--- src/rtl/rx_ctrl_pkg.sv ---
// rx_ctrl_pkg: frame constants shared with the master's tx_ctrl, plus the receiver's FSM state types.
package rx_ctrl_pkg;
    localparam logic [7:0] SYNC_BYTE = 8'h55;
    localparam logic [7:0] BCAST_ID  = 8'hFF;
    typedef enum logic [1:0] {B_IDLE, B_START, B_DATA, B_STOP} bstate_t;
    typedef enum logic [2:0] {F_SYNC, F_DEV, F_MOD, F_ADDR, F_DATA, F_SUM} fstate_t;
endpackage

--- src/rtl/rx_ctrl_top_uart_rx_byte.sv ---
// uart_rx_byte: 8N1 byte deserialiser with input synchroniser; byte_vld/byte_ferr pulse in the stop-sample cycle.
module uart_rx_byte
    import rx_ctrl_pkg::*;
#(
    parameter int BAUD_DIV = 434
) (
    input  logic       clk_sys,
    input  logic       rst,
    input  logic       rx_ctrl,
    output logic [7:0] byte_data,
    output logic       byte_vld,
    output logic       byte_ferr
);
    localparam int CW = $clog2(BAUD_DIV);
    localparam logic [CW-1:0] HALF_M1 = CW'(BAUD_DIV / 2 - 1);
    localparam logic [CW-1:0] FULL_M1 = CW'(BAUD_DIV - 1);
    logic s0, s1, s2;
    logic [CW-1:0] cnt;
    logic [2:0] bit_idx;
    logic [7:0] sh;
    bstate_t bs;
    logic stop_smp;
    assign stop_smp  = (bs == B_STOP) && (cnt == FULL_M1);
    assign byte_vld  = stop_smp && s1;
    assign byte_ferr = stop_smp && !s1;
    assign byte_data = sh;
    always_ff @(posedge clk_sys) begin
        if (rst) begin
            {s0, s1, s2} <= 3'b111;
            cnt <= '0;
            bit_idx <= '0;
            sh <= '0;
            bs <= B_IDLE;
        end else begin
            {s0, s1, s2} <= {rx_ctrl, s0, s1};
            case (bs)
                B_IDLE: begin
                    cnt <= '0;
                    if (s2 && !s1) bs <= B_START;
                end
                B_START: begin
                    cnt <= cnt + 1'b1;
                    if (cnt == HALF_M1) begin
                        cnt <= '0;
                        bit_idx <= '0;
                        bs <= s1 ? B_IDLE : B_DATA;
                    end
                end
                B_DATA: begin
                    cnt <= cnt + 1'b1;
                    if (cnt == FULL_M1) begin
                        cnt <= '0;
                        sh <= {s1, sh[7:1]};
                        bit_idx <= bit_idx + 1'b1;
                        if (bit_idx == 3'd7) bs <= B_STOP;
                    end
                end
                B_STOP: begin
                    cnt <= cnt + 1'b1;
                    if (stop_smp) begin
                        cnt <= '0;
                        bs <= B_IDLE;
                    end
                end
            endcase
        end
    end
endmodule

--- src/rtl/rx_ctrl_top.sv ---
// rx_ctrl_top: RS-485 command frame receiver with device filter and inter-byte timeout.
// Define RX_CHKSUM_EN for 6-byte frames with an XOR checksum byte; otherwise frames are 5 bytes.
module rx_ctrl_top
    import rx_ctrl_pkg::*;
#(
    parameter int         BAUD_DIV = 434,
    parameter logic [7:0] DEV_ID   = 8'h01,
    parameter int         TO_BITS  = 20
) (
    input  logic       clk_sys,
    input  logic       rst,
    input  logic       rx_ctrl,
    output logic [7:0] cmdr_dev,
    output logic [7:0] cmdr_mod,
    output logic [7:0] cmdr_addr,
    output logic [7:0] cmdr_data,
    output logic       cmdr_vld,
    output logic       rx_err,
    output logic       rx_busy
);
    localparam int TO_MAX = TO_BITS * BAUD_DIV;
    localparam int TW = $clog2(TO_MAX + 1);
    logic [7:0] byte_data, dev_sh, mod_sh, addr_sh;
    logic byte_vld, byte_ferr, dev_ok;
    logic [TW-1:0] to_cnt;
    fstate_t fs;
`ifdef RX_CHKSUM_EN
    logic [7:0] data_sh;
`endif
    uart_rx_byte #(.BAUD_DIV(BAUD_DIV)) u_rx (
        .clk_sys(clk_sys), .rst(rst), .rx_ctrl(rx_ctrl),
        .byte_data(byte_data), .byte_vld(byte_vld), .byte_ferr(byte_ferr)
    );
    assign dev_ok  = (dev_sh == DEV_ID) || (dev_sh == BCAST_ID);
    assign rx_busy = fs != F_SYNC;
    always_ff @(posedge clk_sys) begin
        if (rst) begin
            {cmdr_dev, cmdr_mod, cmdr_addr, cmdr_data} <= '0;
            {dev_sh, mod_sh, addr_sh} <= '0;
            {cmdr_vld, rx_err} <= 2'b00;
            to_cnt <= '0;
            fs <= F_SYNC;
`ifdef RX_CHKSUM_EN
            data_sh <= '0;
`endif
        end else begin
            cmdr_vld <= 1'b0;
            rx_err <= 1'b0;
            to_cnt <= to_cnt + 1'b1;
            if (byte_ferr) begin
                to_cnt <= '0;
                rx_err <= 1'b1;
                fs <= F_SYNC;
            end else if (byte_vld) begin
                to_cnt <= '0;
                case (fs)
                    F_SYNC: fs <= (byte_data == SYNC_BYTE) ? F_DEV : F_SYNC;
                    F_DEV:  begin dev_sh <= byte_data; fs <= F_MOD; end
                    F_MOD:  begin mod_sh <= byte_data; fs <= F_ADDR; end
                    F_ADDR: begin addr_sh <= byte_data; fs <= F_DATA; end
`ifdef RX_CHKSUM_EN
                    F_DATA: begin data_sh <= byte_data; fs <= F_SUM; end
                    F_SUM: begin
                        fs <= F_SYNC;
                        if (byte_data != (dev_sh ^ mod_sh ^ addr_sh ^ data_sh)) rx_err <= 1'b1;
                        else if (dev_ok) begin
                            {cmdr_dev, cmdr_mod, cmdr_addr, cmdr_data} <= {dev_sh, mod_sh, addr_sh, data_sh};
                            cmdr_vld <= 1'b1;
                        end
                    end
`else
                    F_DATA: begin
                        fs <= F_SYNC;
                        if (dev_ok) begin
                            {cmdr_dev, cmdr_mod, cmdr_addr, cmdr_data} <= {dev_sh, mod_sh, addr_sh, byte_data};
                            cmdr_vld <= 1'b1;
                        end
                    end
`endif
                    default: fs <= F_SYNC;
                endcase
            end else if (fs == F_SYNC) begin
                to_cnt <= '0;
            end else if (to_cnt == TW'(TO_MAX)) begin
                to_cnt <= '0;
                rx_err <= 1'b1;
                fs <= F_SYNC;
            end
        end
    end
endmodule

--- config.mk ---
export PLATFORM = asap7
export DESIGN_NAME = rx_ctrl_top
export DESIGN_NICKNAME = d
export VERILOG_FILES = /design/src/rtl/rx_ctrl_pkg.sv /design/src/rtl/rx_ctrl_top_uart_rx_byte.sv /design/src/rtl/rx_ctrl_top.sv
export SDC_FILE = /design/constraint.sdc
export NUM_CORES = 1
export LEC_CHECK = 0
export ABC_AREA = 0
export BUFFER_PORTS_ARGS = -buffer_cell BUFx2_ASAP7_75t_R
export CAP_MARGIN = 25
export CELL_PAD_IN_SITES_DETAIL_PLACEMENT = 2
export CELL_PAD_IN_SITES_GLOBAL_PLACEMENT = 2
export CORE_MARGIN = 1
export CORE_UTILIZATION = 28
export CORNER = WC
export CTS_CLUSTER_SIZE = 16
export DETAILED_ROUTE_END_ITERATION = 16
export GPL_TIMING_DRIVEN = 0
export PLACE_DENSITY_LB_ADDON = 0.1
export SLEW_MARGIN = 20
export SYNTH_ARGS = -nofsm -noshare
export SYNTH_HDL_FRONTEND = slang
export SYNTH_SLANG_ARGS = --single-unit
--- constraint.sdc ---
# times in ps, capacitances in fF
create_clock -name clk_sys -period 550 [get_ports clk_sys]
set_input_delay 55 -clock clk_sys [delete_from_list [all_inputs] [get_ports clk_sys]]
set_output_delay 55 -clock clk_sys [all_outputs]
set_load 10 [all_outputs]
; Yosys cells after proc, flatten, opt, wreduce, memory -nomap -nowiden
; Cells that the tools add are included.
[classes]
addsub = 3
eq_ne = 20
n_mux = 24
n_bitwise = 3
reduce_logical = 22
[ops]
columns = cell, n
row1 = case mux 9 bit (4 select lines), 1
row2 = 2-to-1 mux 9 bit, 3
row3 = 2-to-1 mux 3 bit, 5
row4 = "adder 14 x 1 -> 14 bit, second input constant", 1
row5 = "equality test 14 bit, second input constant", 1
row6 = 2-to-1 mux 2 bit, 6
row7 = case mux 3 bit (4 select lines), 1
row8 = AND reduction 3 bit, 4
row9 = "!= test 2 x 1 -> 1 bit, second input constant", 5
row10 = "adder 9 x 1 -> 9 bit, second input constant", 1
row11 = "equality test 9 x 8 -> 1 bit, second input constant", 1
row12 = "equality test 9 bit, second input constant", 1
row13 = "equality test 8 x 1 -> 1 bit, second input constant", 1
row14 = "equality test 8 x 7 -> 1 bit, second input constant", 1
row15 = "equality test 8 bit, second input constant", 1
row16 = case mux 2 bit (4 select lines), 1
row17 = "equality test 3 x 2 -> 1 bit, second input constant", 2
row18 = "equality test 3 bit, second input constant", 2
row19 = 2-to-1 mux 1 bit, 6
row20 = case mux 3 bit (2 select lines), 1
row21 = AND reduction 5 bit, 1
row22 = OR reduction 5 bit, 1
row23 = "equality test 2 bit, second input constant", 2
row24 = logical AND 1 bit, 4
row25 = 15 further kinds, 19
[word_totals]
register_bits = 100
input_bits = 3
output_inout_bits = 35

; Logic depth before layout (Yosys ltp)
; Gate-level depths: netlist (run 1).
[depth]
word_depth = 5
ltp_mapped = 9
mapped_depth_nobuf = 5

; By module
; Synthesis (run 1) repeated with hierarchy kept, for this count alone.
[hier_totals]
hier_cells = 514
area_unflattened_um2 = 66.937
[by_module_without_submodules]
columns = module, instances, cells_per_inst, area_per_inst_um2
row1 = rx_ctrl_top, 1, 374, 48.858
row2 = uart_rx_byte, 1, 140, 18.079

; Least setup slack after synthesis (run 1)
; No wires, ideal clock.
[synth_timing]
path_kind = register to register
startpoint = reg u_rx.cnt[1]
endpoint = reg mod_sh[6]
arrival_ps = 460.0
slack_ps = 62.5
path_stages_with_launch = 10
path_buffers = 4
period_less_slack_ps = 487.5
cell_sequence = DFFHQNx1 NAND2x1 OR5x1 BUFx6f OR4x1 BUFx3 BUFx3 NAND2x1 OA211x2 BUFx2
[synth_via]
elab_chain_len = 5
[synth_lines]
columns = item, line
row1 = start: declaration, rx_ctrl_top_uart_rx_byte.sv:18  ; logic [CW-1:0] cnt;
row2 = start signal: assignment, rx_ctrl_top_uart_rx_byte.sv:42  ; cnt <= cnt + 1'b1;
row3 = start signal: assignment, rx_ctrl_top_uart_rx_byte.sv:50  ; cnt <= cnt + 1'b1;
row4 = start signal: assignment, rx_ctrl_top_uart_rx_byte.sv:59  ; cnt <= cnt + 1'b1;
row5 = equality test 9 bit (*), rx_ctrl_top_uart_rx_byte.sv:23  ; assign stop_smp = (bs == B_STOP) && (cnt == FULL_M1);
row6 = logical AND 1 bit (*), rx_ctrl_top_uart_rx_byte.sv:23
row7 = logical AND 1 bit, rx_ctrl_top_uart_rx_byte.sv:25  ; assign byte_ferr = stop_smp && !s1;
row8 = inverter 1 bit (no source line), --
row9 = AND reduction 3 bit (no source line) (*), --
row10 = end signal: assignment, rx_ctrl_top.sv:39  ; {dev_sh, mod_sh, addr_sh} <= '0;
row11 = end signal: assignment, rx_ctrl_top.sv:59  ; F_MOD: begin mod_sh <= byte_data; fs <= F_ADDR; end
row12 = end: declaration, rx_ctrl_top.sv:23  ; logic [7:0] byte_data, dev_sh, mod_sh, addr_sh;
; Mark *: on every way between the ends. The rest lies on a longest branch, timed or not.
; A chain may end at the register's enable or synchronous reset.

; Worst setup path after layout (run 1)
[layout_timing]
startpoint = reg u_rx.cnt[0]
endpoint = reg cmdr_mod[3]
[layout_via]
elab_chain_len = 5
[layout_lines]
columns = item, line
row1 = equality test 9 bit (*), rx_ctrl_top_uart_rx_byte.sv:23
row2 = logical AND 1 bit (*), rx_ctrl_top_uart_rx_byte.sv:23
row3 = logical AND 1 bit, rx_ctrl_top_uart_rx_byte.sv:25
row4 = inverter 1 bit (no source line), --
row5 = AND reduction 4 bit (no source line) (*), --
row6 = end signal: assignment, rx_ctrl_top.sv:75  ; {cmdr_dev, cmdr_mod, cmdr_addr, cmdr_data} <= {dev_sh, mod_sh, addr_sh, byte_data};
row7 = end: declaration, rx_ctrl_top.sv:14  ; output logic [7:0] cmdr_mod,
; Marked as above.

==> flow_summary.toml, run 1 <==
[status]
status = "complete, no violations"

[global_routing]
grt_max_degree = 17
grt_pass1_vias = 4492
overflow = 0
grt_pass1_wl_um = 2230
grt_use_total_pct = 5.71

[timing]
period_share_pct = 95.1
setup-violations-final = 0
tns_ps = 0
final_max_slew_viol_count = 0
rsz0062_at_grt = "no"
relSlewSlack_pct = 53.2
fin_crit_ps = 523
fmax_mhz = 1910
hold_viol = 0
tightest_slew_ps = 150
skew_ps = 7.12

[routing]
drcViolationCount = 0
wl_per_cell_um = 1.99
dr_total_vias = 4311
dr.pass1.iters = 3
ant_nets = 0
vias_per_cell = 6.24
drt-initial-drc-count = 67
drt_wl_total_um = 1380

[critical_path]
crit_type = "flip-flop to flip-flop"
critPathLaunchType = "flip-flop"
path_max_fanout = 10
worst_setup_path_end_kind = "flip-flop"
arrival_ps = 602
worst-endpoint-required_ps = 629
reg2reg_depth = 7

[worst_hold_path]
min_path_type = "primary input to flip-flop"
hold_path_depth = 3

[synth]
syn_area_sq_um = 67.3
synth_fa_ha_area_share_pct = 0
synth_ff_type = "DFFHQNx1"
synth_nets = 522
synth-simple-area-share_pct = 24.0
synth_compound_area_share_pct = 14.4
yosys_warnings = 1
synth_cells = 519
synth_comb_area_leader = "simple AND/OR/NAND/NOR gates"
synth_area_per_cell_sq_um = 0.130
synth-seq-cells = 100
ys_types = 29
async_reset_ff_share_pct = 0
yosysSeqAreaShare_pct = 43.3
synthXorXnorAreaFrac_pct = 1.43

[die]
chipWidth_um = 17.5
initial_core_util_pct = 28.3
rows = 57
dieHeight_um = 17.5
dieArea_sq_um = 306
core_area_sq_um = 238
io-pin-count = 38

[pwr]
ir_worst_vdd_uv = 1470
p_leak_nw = 1200
p_sw_mw = 0.0615
clkPwrFrac_pct = 43.6
comb_power_share_pct = 1.6
swShare_pct = 20.0
p_seq_share_pct = 54.8
p_int_mw = 0.245
powerDensity_mw_per_mm2 = 4030

[placement]
finalWeightedCongestion = 0.525
dp_cells = 669
hpwl_um = 1010
portBuffers = 36

[finish]
antenna_cells = 0
final_cells = 691
fin_nets = 575
layout_common_cells = "100 x DFFHQNx1, 94 x BUFx2, 70 x INVx1"
fill_cells = 1295
drive_gt1_share_pct = 41.6
final_common_cell = "DFFHQNx1"
syn2layout_area_growth_pct = 13.5

[clocking]
cts_tree = "done"
clk_latency_ps = 97
cts_max_level = 3
clock_path_buffers = 2
cts_root_buffer = "BUFx4"
numCtsBuffers = 9
cts_num_sinks = 100
clk_pin_slew_ps = 46
ctsResizeCount = 0

[job]
drv_cap = 0
-- flip-flops by register name, indices dropped and copies added, names as in the netlist --
register and flops:
addr_sh 8, cmdr_addr 8, cmdr_data 8, cmdr_dev 8, cmdr_mod 8, cmdr_vld 1
dev_sh 8, fs 3, mod_sh 8, rx_err 1, to_cnt 14, u_rx.bit_idx 3
u_rx.bs 2, u_rx.byte_data 8, u_rx.cnt 9, u_rx.s0 1, u_rx.s1 1, u_rx.s2 1
-- kinds of logic after synthesis --
logic type | count (synthesis)
flops | 100
simple gates | 175
xor+xnor | 6
buf+inv | 155
compound gates | 83
-- cell type report --
class	instances	area [sq um]	area share [%]
Sequential cell	100	29.2	38.2
Multi-Input combinational cell	264	26.8	35.1
Buffer	85	8.31	10.9
Tap cell	114	3.32	4.35
Timing Repair Buffer	42	3.06	4.01
Inverter	70	3.06	4.01
Clock buffer	14	2.55	3.34
Clock inverter	2	0.146	0.191
-- synthesized netlist by cell type, types with 12 or more instances --
library cell	count	area (sq um)
OR4x1	13	1.33
INVx1	70	3.06
OA21x2	12	1.22
DFFHQNx1	100	29.2
BUFx6f	28	4.08
BUFx2	52	3.79
NAND2x1	55	4.81
AND2x2	13	1.14
OR3x1	40	3.50
OA211x2	56	6.53
AND3x1	24	2.10
-- worst paths after layout --
kind,startpoint,endpoint,slack [ps]
max,u_rx.cnt[0],cmdr_mod[3],27
min,rx_ctrl,u_rx.s0,13
max reg2reg,u_rx.cnt[0],cmdr_mod[3],27
min reg2reg,u_rx.s0,u_rx.s1,68
-- what timing repair did --
| item | in CTS | in global routing |
|---|---|---|
| setup buffers | 0 | 4 |
| setup endpoints to repair | 0 | 21 |
| endpoints found under the hold margin | 4 | 0 |
| hold buffers | 2 | 0 |
-- metal layers --
metal	routed length, um	global-route usage, %
M7	0	0
M6	0	0
M5	31	1.66
M4	37	1.17
M3	697	12.0
M2	608	12.9
-- per-stage QoR --
step	instance area (sq um)	setup WS (ps)	total power [mW]	util, %	hold slack [ps]
3_3_place_gp	73.3	14.5	0.181	30.8	67.6
5_1_grt	76.4	2.42	0.316	32.1	4.95
6_report	76.4	26.8	0.308	32.1	12.6
2_1_floorplan	67.3	62.5	0.180	-	67.4
4_1_cts	76.1	7.67	0.311	32.0	7.33
3_5_place_dp	73.3	15.2	0.181	30.8	68.4
-- critical path, cell delays in order, from the launching register on --
cell and delay [ps]:
DFFHQNx1 120, OR5x1 99, BUFx6f 44, OR3x2 71, NOR2x2 37, BUFx2 57, OA211x2 50, BUFx6f 23
-- power groups by stage --
stage	Combinational, mW	Sequential [mW]	Clock (mW)
6_report	0.00505	0.169	0.134
4_1_cts	0.00520	0.169	0.138
3_3_place_gp	0.00498	0.176	0
2_1_floorplan	0.00382	0.176	0
5_1_grt	0.00543	0.169	0.142
3_5_place_dp	0.00501	0.176	0
No activity file was read; power rests on OpenSTA's default activity.
==> inputs of run 2 (changes only) <==
--- a/config.mk
+++ b/config.mk
@@ -17,6 +17,7 @@
 export DETAILED_ROUTE_END_ITERATION = 16
 export GPL_TIMING_DRIVEN = 0
 export PLACE_DENSITY_LB_ADDON = 0.1
+export RECOVER_POWER = 100
 export SLEW_MARGIN = 20
 export SYNTH_ARGS = -nofsm -noshare
 export SYNTH_HDL_FRONTEND = slang
==> run 2 against run 1 <==
  * Clock skew did not move
  * Clock power barely moved
  * Cell count did not move
  * Routed wire length did not move
  * Final area fell by 0.74%
  * First-iteration DRC count fell by 4.5%
  * Register-to-register slack got worse by 4 ps
  * Via count barely moved
  * Critical path depth rose by 1
  * Fmax fell by 0.67%
  * Largest power group unchanged
  * Highest routed layer unchanged
==> flow_summary.toml, run 2 (synthesized netlist as in run 1, its figures left out) <==
[critical_path]
crit_slowest_cell = "DFFHQNx1"
path_max_fanout = 10
worst_setup_path_end_kind = "flip-flop"
critPathLaunchType = "flip-flop"
crit_chain = "OR5x1 -> BUFx6f -> OR4x1 -> BUFx3 -> BUFx2 -> NAND2x1 -> OA211x2 -> BUFx2"
worst-endpoint-required_ps = 629
arrival_ps = 606
timing.rr.start = "u_rx.cnt[0]"
r2r_end = "mod_sh[6]"
crit_type = "flip-flop to flip-flop"
crit_top_cell = "BUFx2"
reg2reg_slack_ps = 23
crit_start = "u_rx.cnt[0]"
reg2reg_depth = 8
crit_path_max_incr_delay_ps = 120

[pwr]
p_sw_mw = 0.0615
powerDensity_mw_per_mm2 = 4060
ir_worst_vdd_uv = 1470
p_leak_nw = 1160
p_int_mw = 0.245
swShare_pct = 20.0
p_seq_share_pct = 54.8
comb_power_share_pct = 1.6
clkPwrFrac_pct = 43.6

[clocking]
ctsResizeCount = 0
cts_root_buffer = "BUFx4"
cts_max_level = 3
cts_tree = "done"
clock_path_buffers = 2
cts_num_sinks = 100
numCtsBuffers = 9
clk_latency_ps = 97
clk_pin_slew_ps = 46

[worst_hold_path]
min_path_type = "primary input to flip-flop"
min_to = "u_rx.s0"
hold_path_depth = 3
hp-start = "rx_ctrl"

[placement]
dpl_worst_slack_ps = 15.2
finalWeightedCongestion = 0.525
hpwl_um = 1010
portBuffers = 36

[finish]
layout_common_cells = "103 x BUFx2, 100 x DFFHQNx1, 70 x INVx1"
antenna_cells = 0
syn2layout_area_growth_pct = 12.6
largest_register_ffs = 14
final_common_cell = "BUFx2"
drive_gt1_share_pct = 41.6
fin_nets = 575
top_register = "to_cnt"
largestRegisters = "to_cnt: 14 flops, u_rx.cnt: 9 flops"
fill_cells = 1301

[timing]
setup-violations-final = 0
period_share_pct = 95.8
final_max_slew_viol_count = 0
tightest_slew_ps = 150
tns_ps = 0
rsz0062_at_grt = "no"
finalWorstSetupSlack_ps = 23.2
fmax_mhz = 1900
skew_ps = 7.12
fin_crit_ps = 527
hold_viol = 0
relSlewSlack_pct = 53.2

[routing]
ant_nets = 0
drt-initial-drc-count = 64
wl_m3_um = 697
wl_m4_um = 37
drcViolationCount = 0
wl_m2_um = 608
dr.pass1.iters = 3
wl_per_cell_um = 1.99
dr_total_vias = 4309
vias_per_cell = 6.24
drt_wl_total_um = 1380

[global_routing]
grt_use_total_pct = 5.71
grt_pass1_vias = 4492
overflow = 0
grt_max_degree = 17
grt_pass1_wl_um = 2230

[die]
initial_core_util_pct = 28.3
core_area_sq_um = 238
dieArea_sq_um = 306
io-pin-count = 38
rows = 57
dieHeight_um = 17.5
chipWidth_um = 17.5

[job]
drv_cap = 0

[status]
status = "complete, no violations"
run 2: changes by cell type in the layout (fill, tap and decap cells not counted):
cell / delta
BUFx4f: +3
BUFx2: +9
BUFx6f: -9
BUFx3: -3
run 2: critical path: cells and delay by family, from the launching register on:
kind                   cells  cell delay, ps
AOI/OAI and AO/OA          1              40
and+or+nand+nor            3             174
buffers and inverters      4             170
DFF                        1             120
run 2: worst max path at each step:
stage	endpoint	slack, ps	cells after the start
after CTS	cmdr_mod[7]	8	8
after global placement	cmdr_mod[5]	14	8
after detailed placement	cmdr_mod[7]	15	8
after floorplan	mod_sh[6]	62	9
after global routing	addr_sh[6]	2	8
final	mod_sh[6]	23	8
run 2: layout make-up:
class,instances,area (sq um),share of cell area (%)
plain buffers,85,7.74,10.2
clock buffers,14,2.55,3.36
well taps,114,3.32,4.38
flip-flops and latches,100,29.2,38.5
repair buffers,42,3.06,4.04
multi-input cells,264,26.8,35.3
clock inverters,2,0.146,0.192
inverters,70,3.06,4.04
run 2: what timing repair did:
action / CTS / global route
endpoints found under the hold margin: 4 / 0
setup buffers: 0 / 4
setup endpoints to repair: 0 / 21
hold buffers: 2 / 0
run 2: per-stage QoR:
stage                     instances  power [mW]  hold WS, ps  utilization [%]  area, sq um
after detailed placement        669       0.181         68.4             30.8         73.3
after floorplan                 519       0.180         67.4                -         67.3
after global placement          669       0.181         67.6             30.8         73.3
after CTS                       687       0.311         7.33             32.0         76.1
after global routing            691       0.316         4.95             31.9         75.8
final                           691       0.308         12.6             31.9         75.8
run 2: power groups by stage:
stage	Combinational, mW	Sequential (mW)	Clock [mW]
6_report	0.00502	0.169	0.134
5_1_grt	0.00540	0.169	0.142
4_1_cts	0.00520	0.169	0.138
3_5_place_dp	0.00501	0.176	0
3_3_place_gp	0.00498	0.176	0
2_1_floorplan	0.00382	0.176	0
run 2: routing by layer:
layer  up-vias  part of all wire (%)  track usage [%]
M1        1782                     -                -
M2        2416                    44             12.9
M3          81                    51             12.0
M4          30                   2.7             1.17
M5           0                   2.3             1.66
M6           0                     0                0
M7           -                     0                0
